<file path="config.mk">
export PLATFORM = asap7
export DESIGN_NAME = column_renderer
export DESIGN_NICKNAME = d
export VERILOG_FILES = /design/src/rtl/column_renderer.sv
export SDC_FILE = /design/constraint.sdc
export NUM_CORES = 1
export LEC_CHECK = 0
export BUFFER_PORTS_ARGS = -buffer_cell BUFx3_ASAP7_75t_R
export CORE_ASPECT_RATIO = 2
export CORE_UTILIZATION = 54
export CORNER = BC
export CTS_BUF_LIST = BUFx8_ASAP7_75t_R
export CTS_CLUSTER_SIZE = 10
export DETAILED_ROUTE_END_ITERATION = 8
export PLACE_DENSITY = 0.8
export REMOVE_ABC_BUFFERS = 1
export SYNTH_ARGS = -nofsm -noshare
export SYNTH_HDL_FRONTEND = slang
export SYNTH_SLANG_ARGS = --single-unit
</file>
<file path="constraint.sdc">
# times in ps, capacitances in fF
create_clock -name clock -period 290 [get_ports clock]
set_clock_uncertainty 10 [all_clocks]
set_input_delay 58 -clock clock [delete_from_list [all_inputs] [get_ports clock]]
set_output_delay 58 -clock clock [all_outputs]
set_load 2 [all_outputs]
</file>
<file path="src/rtl/column_renderer.sv">
// Column renderer: turns one raytraced column result (wall height, colour,
// hit face) into SCREEN_H vertical pixel writes for the VGA adapter, for
// SCREEN_W columns per frame. Ceiling above the wall slice, floor below it.
//
// Optional build macro: COLUMN_SHADE_EN
//   When defined, wall pixels hit on a y-face (col_side = 1) are dithered to
//   black on odd (x + y) to give a cheap shading cue. When undefined, the
//   hit face is ignored.
//
// state    | meaning
// ---------+--------------------------------------------------------------
// IDLE     | waiting for a start pulse; all outputs quiet
// WAIT_COL | col_ready high, waiting for the next column result
// DRAW     | one pixel per cycle, rows 0 .. SCREEN_H-1 of the current column
// DONE     | one-cycle done pulse after the final pixel of the frame
module column_renderer #(
  parameter int         SCREEN_W     = 160,
  parameter int         SCREEN_H     = 120,
  parameter logic [2:0] CEIL_COLOUR  = 3'b001,
  parameter logic [2:0] FLOOR_COLOUR = 3'b010
) (
  input  logic       clock,
  input  logic       reset,
  input  logic       start,
  output logic       done,
  input  logic       col_valid,
  output logic       col_ready,
  input  logic [6:0] col_height,
  input  logic [2:0] col_colour,
  input  logic       col_side,
  output logic [7:0] vga_x,
  output logic [6:0] vga_y,
  output logic [2:0] vga_colour,
  output logic       vga_write
);

  localparam logic [6:0] ROW_LAST = 7'(SCREEN_H - 1);
  localparam logic [7:0] COL_LAST = 8'(SCREEN_W - 1);
  localparam logic [6:0] H_MAX    = 7'(SCREEN_H);

  typedef enum logic [1:0] {
    IDLE     = 2'd0,
    WAIT_COL = 2'd1,
    DRAW     = 2'd2,
    DONE     = 2'd3
  } state_t;

  state_t     state;
  state_t     state_nxt;

  logic [7:0] col_cnt;
  logic [6:0] row_cnt;
  logic [6:0] wall_h;
  logic [6:0] wall_top;
  logic [2:0] wall_colour;

  // control strobes from the FSM to the datapath
  logic       col_clear;
  logic       col_inc;
  logic       capture;
  logic       row_inc;

  logic [6:0] h_clamped;
  logic [6:0] top_calc;
  logic [7:0] wall_end;
  logic       in_wall;
  logic       shade_px;
  logic [2:0] pix_colour;

`ifdef COLUMN_SHADE_EN
  logic       wall_side;
`else
  logic       unused_col_side;
  assign unused_col_side = col_side;
`endif

  // Clamp the incoming height and derive the centred wall top for capture.
  always_comb begin
    h_clamped = col_height;
    if (col_height > H_MAX) begin
      h_clamped = H_MAX;
    end
    top_calc = (H_MAX - h_clamped) >> 1;
  end

  // State register.
  always_ff @(posedge clock or negedge reset) begin
    if (!reset) begin
      state <= IDLE;
    end else begin
      state <= state_nxt;
    end
  end

  // Next-state logic and datapath control strobes.
  always_comb begin
    state_nxt = state;
    col_clear = 1'b0;
    col_inc   = 1'b0;
    capture   = 1'b0;
    row_inc   = 1'b0;
    unique case (state)
      IDLE: begin
        if (start) begin
          col_clear = 1'b1;
          state_nxt = WAIT_COL;
        end
      end
      WAIT_COL: begin
        if (col_valid) begin
          capture   = 1'b1;
          state_nxt = DRAW;
        end
      end
      DRAW: begin
        row_inc = 1'b1;
        if (row_cnt == ROW_LAST) begin
          if (col_cnt == COL_LAST) begin
            state_nxt = DONE;
          end else begin
            col_inc   = 1'b1;
            state_nxt = WAIT_COL;
          end
        end
      end
      DONE: begin
        state_nxt = IDLE;
      end
      default: begin
        state_nxt = IDLE;
      end
    endcase
  end

  // Column/row counters and the captured column result.
  always_ff @(posedge clock or negedge reset) begin
    if (!reset) begin
      col_cnt     <= '0;
      row_cnt     <= '0;
      wall_h      <= '0;
      wall_top    <= '0;
      wall_colour <= '0;
    end else begin
      if (col_clear) begin
        col_cnt <= '0;
      end else if (col_inc) begin
        col_cnt <= col_cnt + 8'd1;
      end
      if (capture) begin
        row_cnt     <= '0;
        wall_h      <= h_clamped;
        wall_top    <= top_calc;
        wall_colour <= col_colour;
      end else if (row_inc) begin
        row_cnt <= row_cnt + 7'd1;
      end
    end
  end

`ifdef COLUMN_SHADE_EN
  // Hit face for the dither shading, captured with the rest of the column.
  always_ff @(posedge clock or negedge reset) begin
    if (!reset) begin
      wall_side <= 1'b0;
    end else if (capture) begin
      wall_side <= col_side;
    end
  end
`endif

  // Pixel colour for the current row: ceiling, wall slice, or floor.
  always_comb begin
    // widened so top + h never wraps even at the maximum height
    wall_end = {1'b0, wall_top} + {1'b0, wall_h};
    in_wall  = (row_cnt >= wall_top) && ({1'b0, row_cnt} < wall_end);
`ifdef COLUMN_SHADE_EN
    shade_px = wall_side && (col_cnt[0] ^ row_cnt[0]);
`else
    shade_px = 1'b0;
`endif
    if (row_cnt < wall_top) begin
      pix_colour = CEIL_COLOUR;
    end else if (in_wall) begin
      pix_colour = shade_px ? 3'b000 : wall_colour;
    end else begin
      pix_colour = FLOOR_COLOUR;
    end
  end

  // Outputs decode straight from the state so reset quiets them at once.
  always_comb begin
    done       = 1'b0;
    col_ready  = 1'b0;
    vga_write  = 1'b0;
    vga_x      = '0;
    vga_y      = '0;
    vga_colour = '0;
    unique case (state)
      WAIT_COL: col_ready = 1'b1;
      DRAW: begin
        vga_write  = 1'b1;
        vga_x      = col_cnt;
        vga_y      = row_cnt;
        vga_colour = pix_colour;
      end
      DONE:    done = 1'b1;
      default: ;
    endcase
  end

endmodule
</file>
Word-level counts from Yosys, hierarchy flattened
Cells that the tools add are included.
{ "word_totals": {"inputBits": 15, "regBits": 33, "wordCells": 52} }
{ "classes": {"addsub": 4, "eq_ne": 8, "reduce_logical": 5, "order_cmp": 4, "mux": 25} }
{ "op_table": {"columns": ["cell", "n"], "rows": [
  ["two-way mux 7 bit", 4],
  ["two-way mux 8 bit", 3],
  ["two-way mux 1 bit", 10],
  ["two-way mux 3 bit", 3],
  ["adder 6 x 7 -> 8 bit", 1],
  ["adder 8 x 1 -> 8 bit, second input constant", 1],
  ["== test 8 bit, second input constant", 1],
  ["< comparator 7 x 8 -> 1 bit", 1],
  ["two-way mux 2 bit", 4],
  ["one-hot mux 2 bit (4 select lines)", 1],
  ["adder 7 x 1 -> 7 bit, second input constant", 1],
  ["== test 7 bit, second input constant", 1],
  [">= comparator 7 x 6 -> 1 bit", 1],
  ["greater-than comparator 7 bit, second input constant", 1],
  ["< comparator 7 x 6 -> 1 bit", 1],
  ["subtractor 7 bit, first input constant", 1],
  ["inequality test 2 bit, second input constant", 3],
  ["== test 2 bit, second input constant", 2],
  ["nonzero test 2 bit", 2],
  ["AND reduction 3 bit", 1],
  ["== test 2 x 1 -> 1 bit, second input constant", 1],
  ["logical NOT 2 bit", 1],
  ["logical AND 1 bit", 1]
]} }

Depth between registers and ports, before layout
Gate-level depths: netlist of the first run.
{ "logic_depth": {"word_depth": 6, "mapped_depth": 9} }

Worst setup path before layout of the first run
OpenSTA, ideal clock, no wires.
{ "synth_timing": {"path_type": "reg-to-output", "from": "register wall_top[1]", "to": "output port vga_colour[2]", "arrival_ps": 235.3, "slack_ps": -13.3, "path_buffers": 0, "path_stages_with_launch": 9, "required_time_ps": 222.0, "path_cell_list": "DFFASRHQNx1 -> OA22x2 -> OA211x2 -> OR4x1 -> AND4x1 -> AO221x1 -> AO21x2 -> NAND2x2 -> AND5x2"} }
{ "synth_via": {"elab_chain_cells": 6, "elab_cells_between_ends": 8} }
{ "synth_lines": {"columns": ["item", "line_no", "rtl"], "rows": [
  ["start: declaration", "54", "logic [6:0] wall_top;"],
  ["start signal: assignment", "152", "wall_top <= top_calc;"],
  ["adder 6 x 7 -> 8 bit", "174", "wall_end = {1'b0, wall_top} + {1'b0, wall_h};"],
  ["< comparator 7 x 8 -> 1 bit", "175", "in_wall = (row_cnt >= wall_top) && ({1'b0, row_cnt} < wall_end);"],
  ["logical AND 1 bit", "175", null],
  ["two-way mux 3 bit", "183", "end else if (in_wall) begin"],
  ["two-way mux 3 bit *", "181", "if (row_cnt < wall_top) begin"],
  ["two-way mux 3 bit *", "198", "unique case (state)"],
  ["end: declaration", "33", "output logic [2:0] vga_colour,"]
]} }
Mark *: on every way between the ends. The rest lies on a longest branch, timed or not.

Worst setup path in the final report of the first run
Same ends and word-level chain as after synthesis.

==> results by group, run 1 <==
Run status
  – Status: finished, violations left
  – Violated checks: negative setup slack

Synthesis
  – Count leader, synth: DFFASRHQNx1
  – Avg Cell Area, Syn: 0.1324 um^2
  – Post-synth ARST share: 100.0%
  – Post-synth top cells: DFFASRHQNx1, AO21x1, INVx1
  – Count of synthesis-stage warnings from yosys: 1
  – Portion of the post-synthesis area used by sequential elements: between 30 and 40%
  – Most area-consuming cells after synthesis: DFFASRHQNx1, AO21x1, AND3x1
  – Instance count of the mapped netlist: 264
  – Yosys top cell area share: 35.79%
  – Synthesized flop and latch total: 33
  – Distinct cell type count of the synthesized netlist: 37
  – Top flip-flop cell by instance count after synthesis: DFFASRHQNx1
  – Library cell with the largest summed area after synthesis: DFFASRHQNx1
  – Post-synth design cell area: 34.95 um^2

Global routing
  – Global route total overflow: 0
  – GRT Overall Usage: 8.740%
  – Wire length of the first global-routing pass: around 1200 um
  – Via count of the first global-routing pass: 2665
  – Pin count of the biggest net entering global routing: 34

Critical path
  – Crit path cell chain: BUFx3 -> AO21x1 -> OA21x2 -> OR4x1 -> AND4x1 -> AO221x1 -> AO21x2 -> NAND2x2 -> AND5x2 -> BUFx3
  – Largest delay contributor family on the critical path: simple AND/OR/NAND/NOR gates
  – Slowest stage cell on the critical path: DFFASRHQNx1
  – Startpoint class of the critical path: flip-flop
  – Data arrival at the endpoint of the critical path: 283 ps
  – Worst Path Max Fanout: 5
  – Worst endpoint required time: 222 ps
  – Critical path buffers and inverters: 2
  – Critical Setup Path Class: reg -> out
  – Worst R2R Setup Slack: 33 ps
  – Largest stage delay on the critical path: 54 ps
  – Critical Path Sink Type: primary output
  – Top cell by count, worst path: BUFx3

Detailed routing
  – Routed length per placed instance: 1.641 um
  – Violation count after the first detailed-route iteration: 38
  – Vias post-DR: between 2k and 3k
  – Detailed-route wire length: around 710 um
  – Detail Route Antenna Nets: 0
  – 1st-pass router iterations: 4
  – Number of design rule violations left after detail routing: 0
  – Detailed-route vias per instance: 6.214

STA
  – RSZ-0062 raised after global routing: true
  – Share of the clock period used by the worst path: 121.0%
  – Setup WS post-layout: -60.86 ps
  – Setup total negative slack: -178.2 ps
  – Peak clock frequency supported by timing: 2850 MHz
  – Final Hold Violating Endpoints: 0
  – Slew margin rel.: 70.75%
  – Count of pins over their slew limit: 0
  – Final period demand of the worst path: 350.9 ps
  – Endpoints failing setup: 3
  – Worst hold margin: 18.45 ps
  – Actual slew at the worst max-slew pin: slightly above 90 ps

Placement
  – GP Congestion: 0.5557
  – Cell count after placement: 426
  – Sum of net half-perimeters after detailed placement: 557.2 um
  – Worst slack after detailed placement: -30.03 ps
  – Buffers on Ports: 34

Clock tree
  – Later-pin clock latency in the skew report: 36 ps
  – Post-CTS setup buffer count: 0
  – Post-CTS Hold Fix Bufs: 0
  – Clock buffers created by TritonCTS: 5
  – Clock root buffer: BUFx8
  – Sink count of the clock tree: 33
  – Buffers from clock root to sink, at most: 2
  – TritonCTS clock tree: built
  – CTS H-Tree Depth: 2
  – Clock edge transition at the registers on the reported setup and hold paths: between 10 and 15 ps

Final layout
  – Filler Cells Inserted: 370
  – Share of post-route cells with drive strength above 1: 36.93%
  – Fin cells: about 430
  – Sequential standard cell area: approximately 13 um^2
  – Combined area of the multi-input logic cells: 20.09 um^2
  – Antenna diodes: 0
  – Total number of nets in the final design: 366
  – Relative area change from synthesis to final layout: 26.45%

Power and ir drop
  – Peak VDD IR: 11.92 mV
  – Pwr/cell area: approximately 27000 nW/um^2
  – Leak pwr: 24.57 nW
  – Final total power: about 1.2 mW

Worst hold path
  – Min-delay worst type: in -> async

Floorplan
  – DIE AREA: 102.8 um^2
  – IO Count: 36
  – Die W: about 7.7 um
  – Std-Cell Core Area: ~62 um^2
  – Die Height: between 10 and 15 um
  – Starting density of the core: a little under three fifths
  – Row cnt: just over 40

Run
  – Max-Cap Viols: 0
-- worst paths after layout --
path | end | startpoint | cells after the start
setup reg to reg | col_cnt[7] | row_cnt[1] | 8
min in group clock | wall_colour[1] | col_colour[1] | 2
hold / removal | col_cnt[7] | reset | 1
max in group asynchronous | wall_h[0] | reset | 1
setup / recovery | vga_colour[2] | wall_top[1] | 10
hold reg to reg | wall_colour[0] | wall_colour[0] | 2
-- cell families after synthesis --
kind of cell / share of synthesized area, %
xor+xnor: 6.967
compound gates: 21.53
simple gates: 27.12
other cells: 0.1252
flops: 35.79
buf+inv: 6.592
fa+ha+maj: 1.877
-- timing repair --
item	CTS	global route
setup endpoints to repair	3	3
pin swaps	9	2
resized for setup	0	0
-- cells in the final DEF (no fill, tap or decap), types with 7 or more instances in the layout --
cell type,n
NAND2x1,14
AND3x1,23
OA211x2,7
OR3x1,12
BUFx8,7
DFFASRHQNx1,33
NOR2x1,21
XNOR2x2,10
OA21x2,8
BUFx3,61
OAI21x1,9
TIEHIx1,33
OR2x2,8
INVx1,26
AO21x1,26
AND2x2,12
-- through the flow --
stage | instance area (um^2) | utilization [%]
2_1_floorplan | 35.18 | -
5_1_grt | 44.19 | 71.08
3_5_place_dp | 42.91 | 69.02
4_1_cts | 44.19 | 71.08
6_report | 44.19 | 71.08
3_3_place_gp | 42.91 | 69.02
-- metal layers --
metal / GRT usage (%) / vias to the layer above / wire [um]
M1: - / 1053 / -
M2: 14.64 / 1471 / 206
M3: 21.18 / 140 / 421
M4: 2.023 / 33 / 50
M5: 3.825 / 0 / 34
M6: 0 / 0 / 0
M7: 0 / - / 0
-- worst reg2reg max path, stage delays in order (launching register included) --
cell and delay, ps:
DFFASRHQNx1 43, BUFx3 20, OR3x1 23, OR5x1 41
OR2x2 24, OR3x1 24, OR2x2 20, XOR2x2 24
AND2x2 14
-- sequential cells by signal, indices dropped and copies added, names as in the netlist --
| name | count |
|---|---|
| state | 2 |
| wall_top | 6 |
| wall_colour | 3 |
| col_cnt | 8 |
| row_cnt | 7 |
| wall_h | 7 |
-- where the power goes --
group	internal, mW	total, mW	switching (mW)	leakage (nW)
Sequential	0.216	0.284	0.0677	3.56
Clock	0.110	0.172	0.0624	1.10
Combinational	0.408	0.729	0.321	19.9
-- final cells by class --
| cell class | instances | share of cell area (%) |
|---|---|---|
| tie cells | 33 | 3.266 |
| flip-flops and latches | 33 | 28.31 |
| clock buffers | 7 | 2.771 |
| multi-input cells | 191 | 45.46 |
| repair buffers | 61 | 12.08 |
| well taps | 82 | 5.411 |
| clock inverters | 1 | 0.1320 |
| inverters | 26 | 2.573 |
(Power assumes the default switching activity.)
==> inputs of run 2 (changes only) <==
Clock period 290 ps to 320 ps, I/O delays scaled along.
==> run 2 against run 1 <==
- the flow still finishes with violations (negative setup slack)
- total power decreased by 14%
- non-clock buffer count fell by 9
- flip-flop and latch count stayed put
- highest routed layer unchanged
==> results by group, run 2 (same netlist as run 1, synthesis figures left out) <==
Final layout
  – Commonest cells after routing, fill and taps aside: BUFx3, DFFASRHQNx1, TIEHIx1
  – Relative area change from synthesis to final layout: 23.41%
  – Share of post-route cells with drive strength above 1: between 30% and 40%
  – Max reg flops: 8
  – Filler Cells Inserted: 369
  – Most flops, register: col_cnt
  – Most frequent standard cell in the layout excluding fill and tap cells: BUFx3
  – Total number of nets in the final design: roughly 360
  – Antenna diodes: 0
  – Regs by FF count: col_cnt x8, row_cnt x7, wall_h x7

STA
  – Endpoints failing setup: 3
  – Share of the clock period used by the worst path: 111.6%
  – Final period demand of the worst path: 357.2 ps
  – RSZ-0062 raised after global routing: true
  – Peak clock frequency supported by timing: 2799 MHz
  – Actual slew at the worst max-slew pin: 88.76 ps
  – Setup total negative slack: -106.9 ps
  – Slew margin rel.: around 72%
  – Setup WS post-layout: -37.24 ps
  – Final Hold Violating Endpoints: 0
  – Count of pins over their slew limit: 0

Clock tree
  – Clock root buffer: BUFx8
  – Clock edge transition at the registers on the reported setup and hold paths: 11 ps
  – Later-pin clock latency in the skew report: between 30 and 40 ps
  – CTS H-Tree Depth: 2
  – TritonCTS clock tree: built
  – Sink count of the clock tree: 33
  – Post-CTS Hold Fix Bufs: 0
  – Buffers from clock root to sink, at most: 2
  – Clock buffers created by TritonCTS: 5
  – CTS resizes: 0

Critical path
  – Crit path cell chain: OA22x2 -> OA211x2 -> OR4x1 -> AND4x1 -> AO221x1 -> AO21x2 -> NAND2x2 -> AND5x2 -> BUFx3
  – Worst reg2reg startpoint: row_cnt[1]
  – Capture instance of the worst register-to-register path: col_cnt[2]
  – Cell depth of the worst flop-to-flop path: 8
  – Critical Path Sink Type: primary output
  – Startpoint class of the critical path: flip-flop
  – Slowest stage cell on the critical path: DFFASRHQNx1
  – Worst R2R Setup Slack: 48 ps
  – Critical Setup Path Class: reg -> out
  – Worst endpoint required time: 246 ps
  – Data arrival at the endpoint of the critical path: 283 ps
  – Largest stage delay on the critical path: roughly 54 ps
  – Worst Path Max Fanout: 5

Placement
  – Buffers on Ports: 34
  – Sum of net half-perimeters after detailed placement: 536.3 um
  – GP Congestion: ~0.56

Run
  – Max-Cap Viols: 0

Floorplan
  – DIE AREA: 102.8 um^2
  – Die Height: 13.38 um
  – Row cnt: 41
  – Std-Cell Core Area: 62.17 um^2
  – Die W: 7.688 um
  – Starting density of the core: 56.21%
  – IO Count: 36

Power and ir drop
  – Leak pwr: 23.35 nW
  – Peak VDD IR: 12.75 mV
  – Final total power: 1.023 mW
  – Pwr/cell area: 23710 nW/um^2

Global routing
  – GRT Overall Usage: 8.578%
  – Via count of the first global-routing pass: approximately 2.6k
  – Pin count of the biggest net entering global routing: 34
  – Wire length of the first global-routing pass: ~1100 um
  – Global route total overflow: 0

Detailed routing
  – Detailed-route wire length: 698 um
  – Detailed-route vias per instance: between 6 and 7
  – Vias post-DR: 2665
  – Detail Route Antenna Nets: 0
  – Number of design rule violations left after detail routing: 0
  – 1st-pass router iterations: 3
  – Violation count after the first detailed-route iteration: 44
  – Routed length per placed instance: roughly 1.6 um

Run status
  – Status: finished, violations left
  – Violated checks: negative setup slack

Worst hold path
  – Min-delay worst type: in -> async
## run 2: changes by cell type in the layout (fill, tap and decap cells not counted)
cell   before  now
BUFx3      61   52
BUFx8       7    5
INVx1      26   29
INVx2       1    0
## run 2: how the worst max path moves through the flow
stage,startpoint,endpoint,cells past startpoint
after floorplan,wall_top[3],vga_colour[2],8
after global placement,wall_top[1],vga_colour[2],9
after detailed placement,wall_top[1],vga_colour[2],9
after CTS,wall_h[1],vga_colour[2],9
after global routing,wall_top[1],vga_colour[2],9
final,wall_top[1],vga_colour[2],9
## run 2: per-layer routing
metal / GRT usage, % / vias up / routed length [um] / part of all wire (%)
M1: - / 1033 / - / -
M2: 14.60 / 1487 / 207 / 30
M3: 20.56 / 118 / 416 / 60
M4: 2.428 / 27 / 44 / 6.3
M5: 3.352 / 0 / 30 / 4.3
M6: 0 / 0 / 0 / 0
M7: 0 / - / 0 / 0
## run 2: final cells by class
class	count	area, um^2	area share [%]
flip-flops and latches	33	12.51	29.01
inverters	26	1.137	2.637
clock inverters	3	0.1312	0.3043
clock buffers	5	0.8748	2.028
well taps	82	2.391	5.544
tie cells	33	1.443	3.347
repair buffers	52	4.549	10.55
multi-input cells	191	20.09	46.59
## run 2: worst max-delay path, delay by kind of cell, from the launching register on
kind | cells | cell delay, ps
AO/OA/AOI/OAI | 4 | 96
buffers and inverters | 1 | 14
flip-flops | 1 | 54
AND/OR/NAND/NOR | 4 | 82
## run 2: what timing repair did
| item | CTS | global route |
|---|---|---|
| pin swaps | 7 | 6 |
| setup buffers | 0 | 1 |
| endpoints found under the setup margin | 3 | 3 |
## run 2: metrics by stage
stage	util [%]	hold WS, ps	worst slack, ps	cell area, um^2	std cells
CTS	69.23	26.48	-37.75	43.04	424
global placement	67.61	37.78	-4.433	42.03	416
floorplan	-	36.18	7.468	35.18	283
finish	69.37	25.48	-37.24	43.13	425
detailed placement	67.61	37.59	-5.965	42.03	416
global route	69.37	25.96	-45.33	43.13	425
## run 2: power breakdown
| group | leakage, nW | internal [mW] | total, mW | switching [mW] |
|---|---|---|---|---|
| logic | 19.0 | 0.352 | 0.637 | 0.285 |
| registers | 3.56 | 0.196 | 0.258 | 0.0619 |
| clock network | 0.810 | 0.0728 | 0.128 | 0.0550 |
==> inputs of run 3 (changes only) <==
Settings changed: CELL_PAD_IN_SITES_DETAIL_PLACEMENT from default to 0, CELL_PAD_IN_SITES_GLOBAL_PLACEMENT from default to 1, CORE_UTILIZATION 54 to 43, PLACE_DENSITY 0.8 to default, PLACE_DENSITY_LB_ADDON from default to 0.1.
==> run 3 against run 2 <==
- the run still ends with negative setup slack unresolved
- cell area is 1.1% higher
- hold slack better by 1.1 ps
- critical path depth did not move
- routed wire length is 5.3% higher
- core utilization decreased by 14 points
- flip-flop and latch count stayed put
- count of clock-buffer cells in the layout is 1 higher
- via count is 2.7% lower
- setup slack worse by 0.94 ps
- die area is 20% higher
- largest power group unchanged
==> results by group, run 3 (same netlist as run 1, synthesis figures left out) <==
Run status
  – Status: finished, violations left
  – Violated checks: negative setup slack

STA
  – Final period demand of the worst path: 358.2 ps
  – Share of the clock period used by the worst path: 111.9%
  – Endpoints failing setup: 3
  – RSZ-0062 raised after global routing: true
  – Final Hold Violating Endpoints: 0
  – Count of pins over their slew limit: 0
  – Slew margin rel.: about 66%
  – Actual slew at the worst max-slew pin: 107.5 ps
  – Setup total negative slack: -110.2 ps
  – Peak clock frequency supported by timing: between 2000 and 3000 MHz
  – Worst hold margin: 26.59 ps
  – Setup WS post-layout: -38.18 ps

Final layout
  – Relative area change from synthesis to final layout: 24.74%
  – Total number of nets in the final design: 358
  – Share of post-route cells with drive strength above 1: 34.99%
  – Most frequent standard cell in the layout excluding fill and tap cells: BUFx3
  – Commonest cells after routing, fill and taps aside: BUFx3, DFFASRHQNx1, TIEHIx1
  – Regs by FF count: col_cnt x8, row_cnt x7, wall_h x7
  – Antenna diodes: 0
  – Most flops, register: col_cnt
  – Final core utilization: between 50% and 60%
  – Max reg flops: 8

Clock tree
  – Sink count of the clock tree: 33
  – CTS H-Tree Depth: 2
  – Clock buffers created by TritonCTS: 5
  – Clock root buffer: BUFx8
  – TritonCTS clock tree: built
  – Clock edge transition at the registers on the reported setup and hold paths: 11 ps
  – Later-pin clock latency in the skew report: 36 ps
  – CTS resizes: 0
  – Buffers from clock root to sink, at most: 2
  – Post-CTS Hold Fix Bufs: 0

Critical path
  – Critical Setup Path Class: reg -> out
  – Worst Path Max Fanout: 5
  – Slowest stage cell on the critical path: DFFASRHQNx1
  – Largest stage delay on the critical path: approximately 54 ps
  – Crit path cell chain: OA22x2 -> OA211x2 -> OR4x1 -> AND4x1 -> AO221x1 -> AO21x2 -> NAND2x2 -> AND5x2 -> BUFx3
  – Worst endpoint required time: 246 ps
  – Startpoint class of the critical path: flip-flop
  – Critical Path Sink Type: primary output
  – Data arrival at the endpoint of the critical path: 284 ps

Detailed routing
  – Detail Route Antenna Nets: 0
  – Routed length on M4: 36 um
  – Detailed-route vias per instance: between 5 and 6
  – Vias post-DR: between 2k and 3k
  – Number of design rule violations left after detail routing: 0
  – Routed length per placed instance: around 1.7 um
  – Violation count after the first detailed-route iteration: 28
  – 1st-pass router iterations: 2
  – M2 WL: 228 um
  – Detailed-routed wire length on M3: 437 um
  – Detailed-route wire length: 735 um

Global routing
  – Via count of the first global-routing pass: 2583
  – Wire length of the first global-routing pass: 1200 um
  – Pin count of the biggest net entering global routing: 34
  – GRT Overall Usage: 7.898%
  – Global route total overflow: 0

Floorplan
  – Die W: 8.374 um
  – Row cnt: 46
  – Die Height: 14.75 um
  – Starting density of the core: between 40 and 50%
  – DIE AREA: 123.5 um^2
  – Std-Cell Core Area: about 78 um^2
  – IO Count: 36

Power and ir drop
  – Peak VDD IR: around 4.5 mV
  – Leak pwr: 23.54 nW
  – Pwr/cell area: between 20000 and 25000 nW/um^2
  – Final total power: around 1.0 mW

Placement
  – Worst slack after detailed placement: -6.827 ps
  – Buffers on Ports: 34
  – GP Congestion: approximately 0.52
  – Sum of net half-perimeters after detailed placement: 566.7 um

Worst hold path
  – Min-delay worst type: in -> async

Run
  – Max-Cap Viols: 0
run 3: changes by cell type in the layout (fill, tap and decap cells not counted), sizes merged:
cell and delta:
INV -2, BUF +2
run 3: power breakdown:
part / internal [mW] / total [mW] / switching, mW
clock: 0.0853 / 0.140 / 0.0545
sequential: 0.196 / 0.257 / 0.0608
combinational: 0.356 / 0.643 / 0.287
total: 0.637 / 1.04 / 0.403
run 3: cell type report:
cell class,count,area [um^2]
Clock buffer,6,1.050
Clock inverter,1,0.04374
Fill cell,482,34.88
Inverter,26,1.137
Multi-Input combinational cell,191,20.09
Sequential cell,33,12.51
Tap cell,92,2.683
Tie cell,33,1.443
Timing Repair Buffer,53,4.636
run 3: timing repair:
item                                    4_1_cts  5_1_grt
setup buffers                                 0        1
endpoints found under the setup margin        3        3
pin swaps                                     9        4
hold endpoints to repair                      0        0
run 3: per-layer routing:
layer / part of all wire [%] / track usage, % / up-vias
M1: - / - / 1035
M2: 31 / 13.40 / 1441
M3: 59 / 18.84 / 88
M4: 4.9 / 2.031 / 30
M5: 4.5 / 3.628 / 0
M6: 0 / 0 / 0
M7: 0 / 0 / -
run 3: final timing paths:
check	cells after the start	slack [ps]	end	from
setup / recovery	9	-38	vga_colour[2]	wall_top[1]
hold / removal	1	27	row_cnt[4]	reset
setup reg to reg	8	50	col_cnt[2]	row_cnt[1]
hold reg to reg	2	40	wall_colour[0]	wall_colour[0]
max in group asynchronous	1	254	col_cnt[1]	reset
min in group clock	2	30	wall_colour[1]	col_colour[1]
run 3: per-stage QoR:
stage	instances	cell area (um^2)
after floorplan	283	35.18
after global placement	427	42.41
after detailed placement	427	42.41
after CTS	434	43.51
after global routing	435	43.59
final	435	43.59
run 3: worst max-delay path: cells and delay by family, from the launching register on:
family	cells	cell delay [ps]
AO/OA/AOI/OAI	4	96
AND/OR/NAND/NOR	4	82
flip-flops	1	54
buffers and inverters	1	14
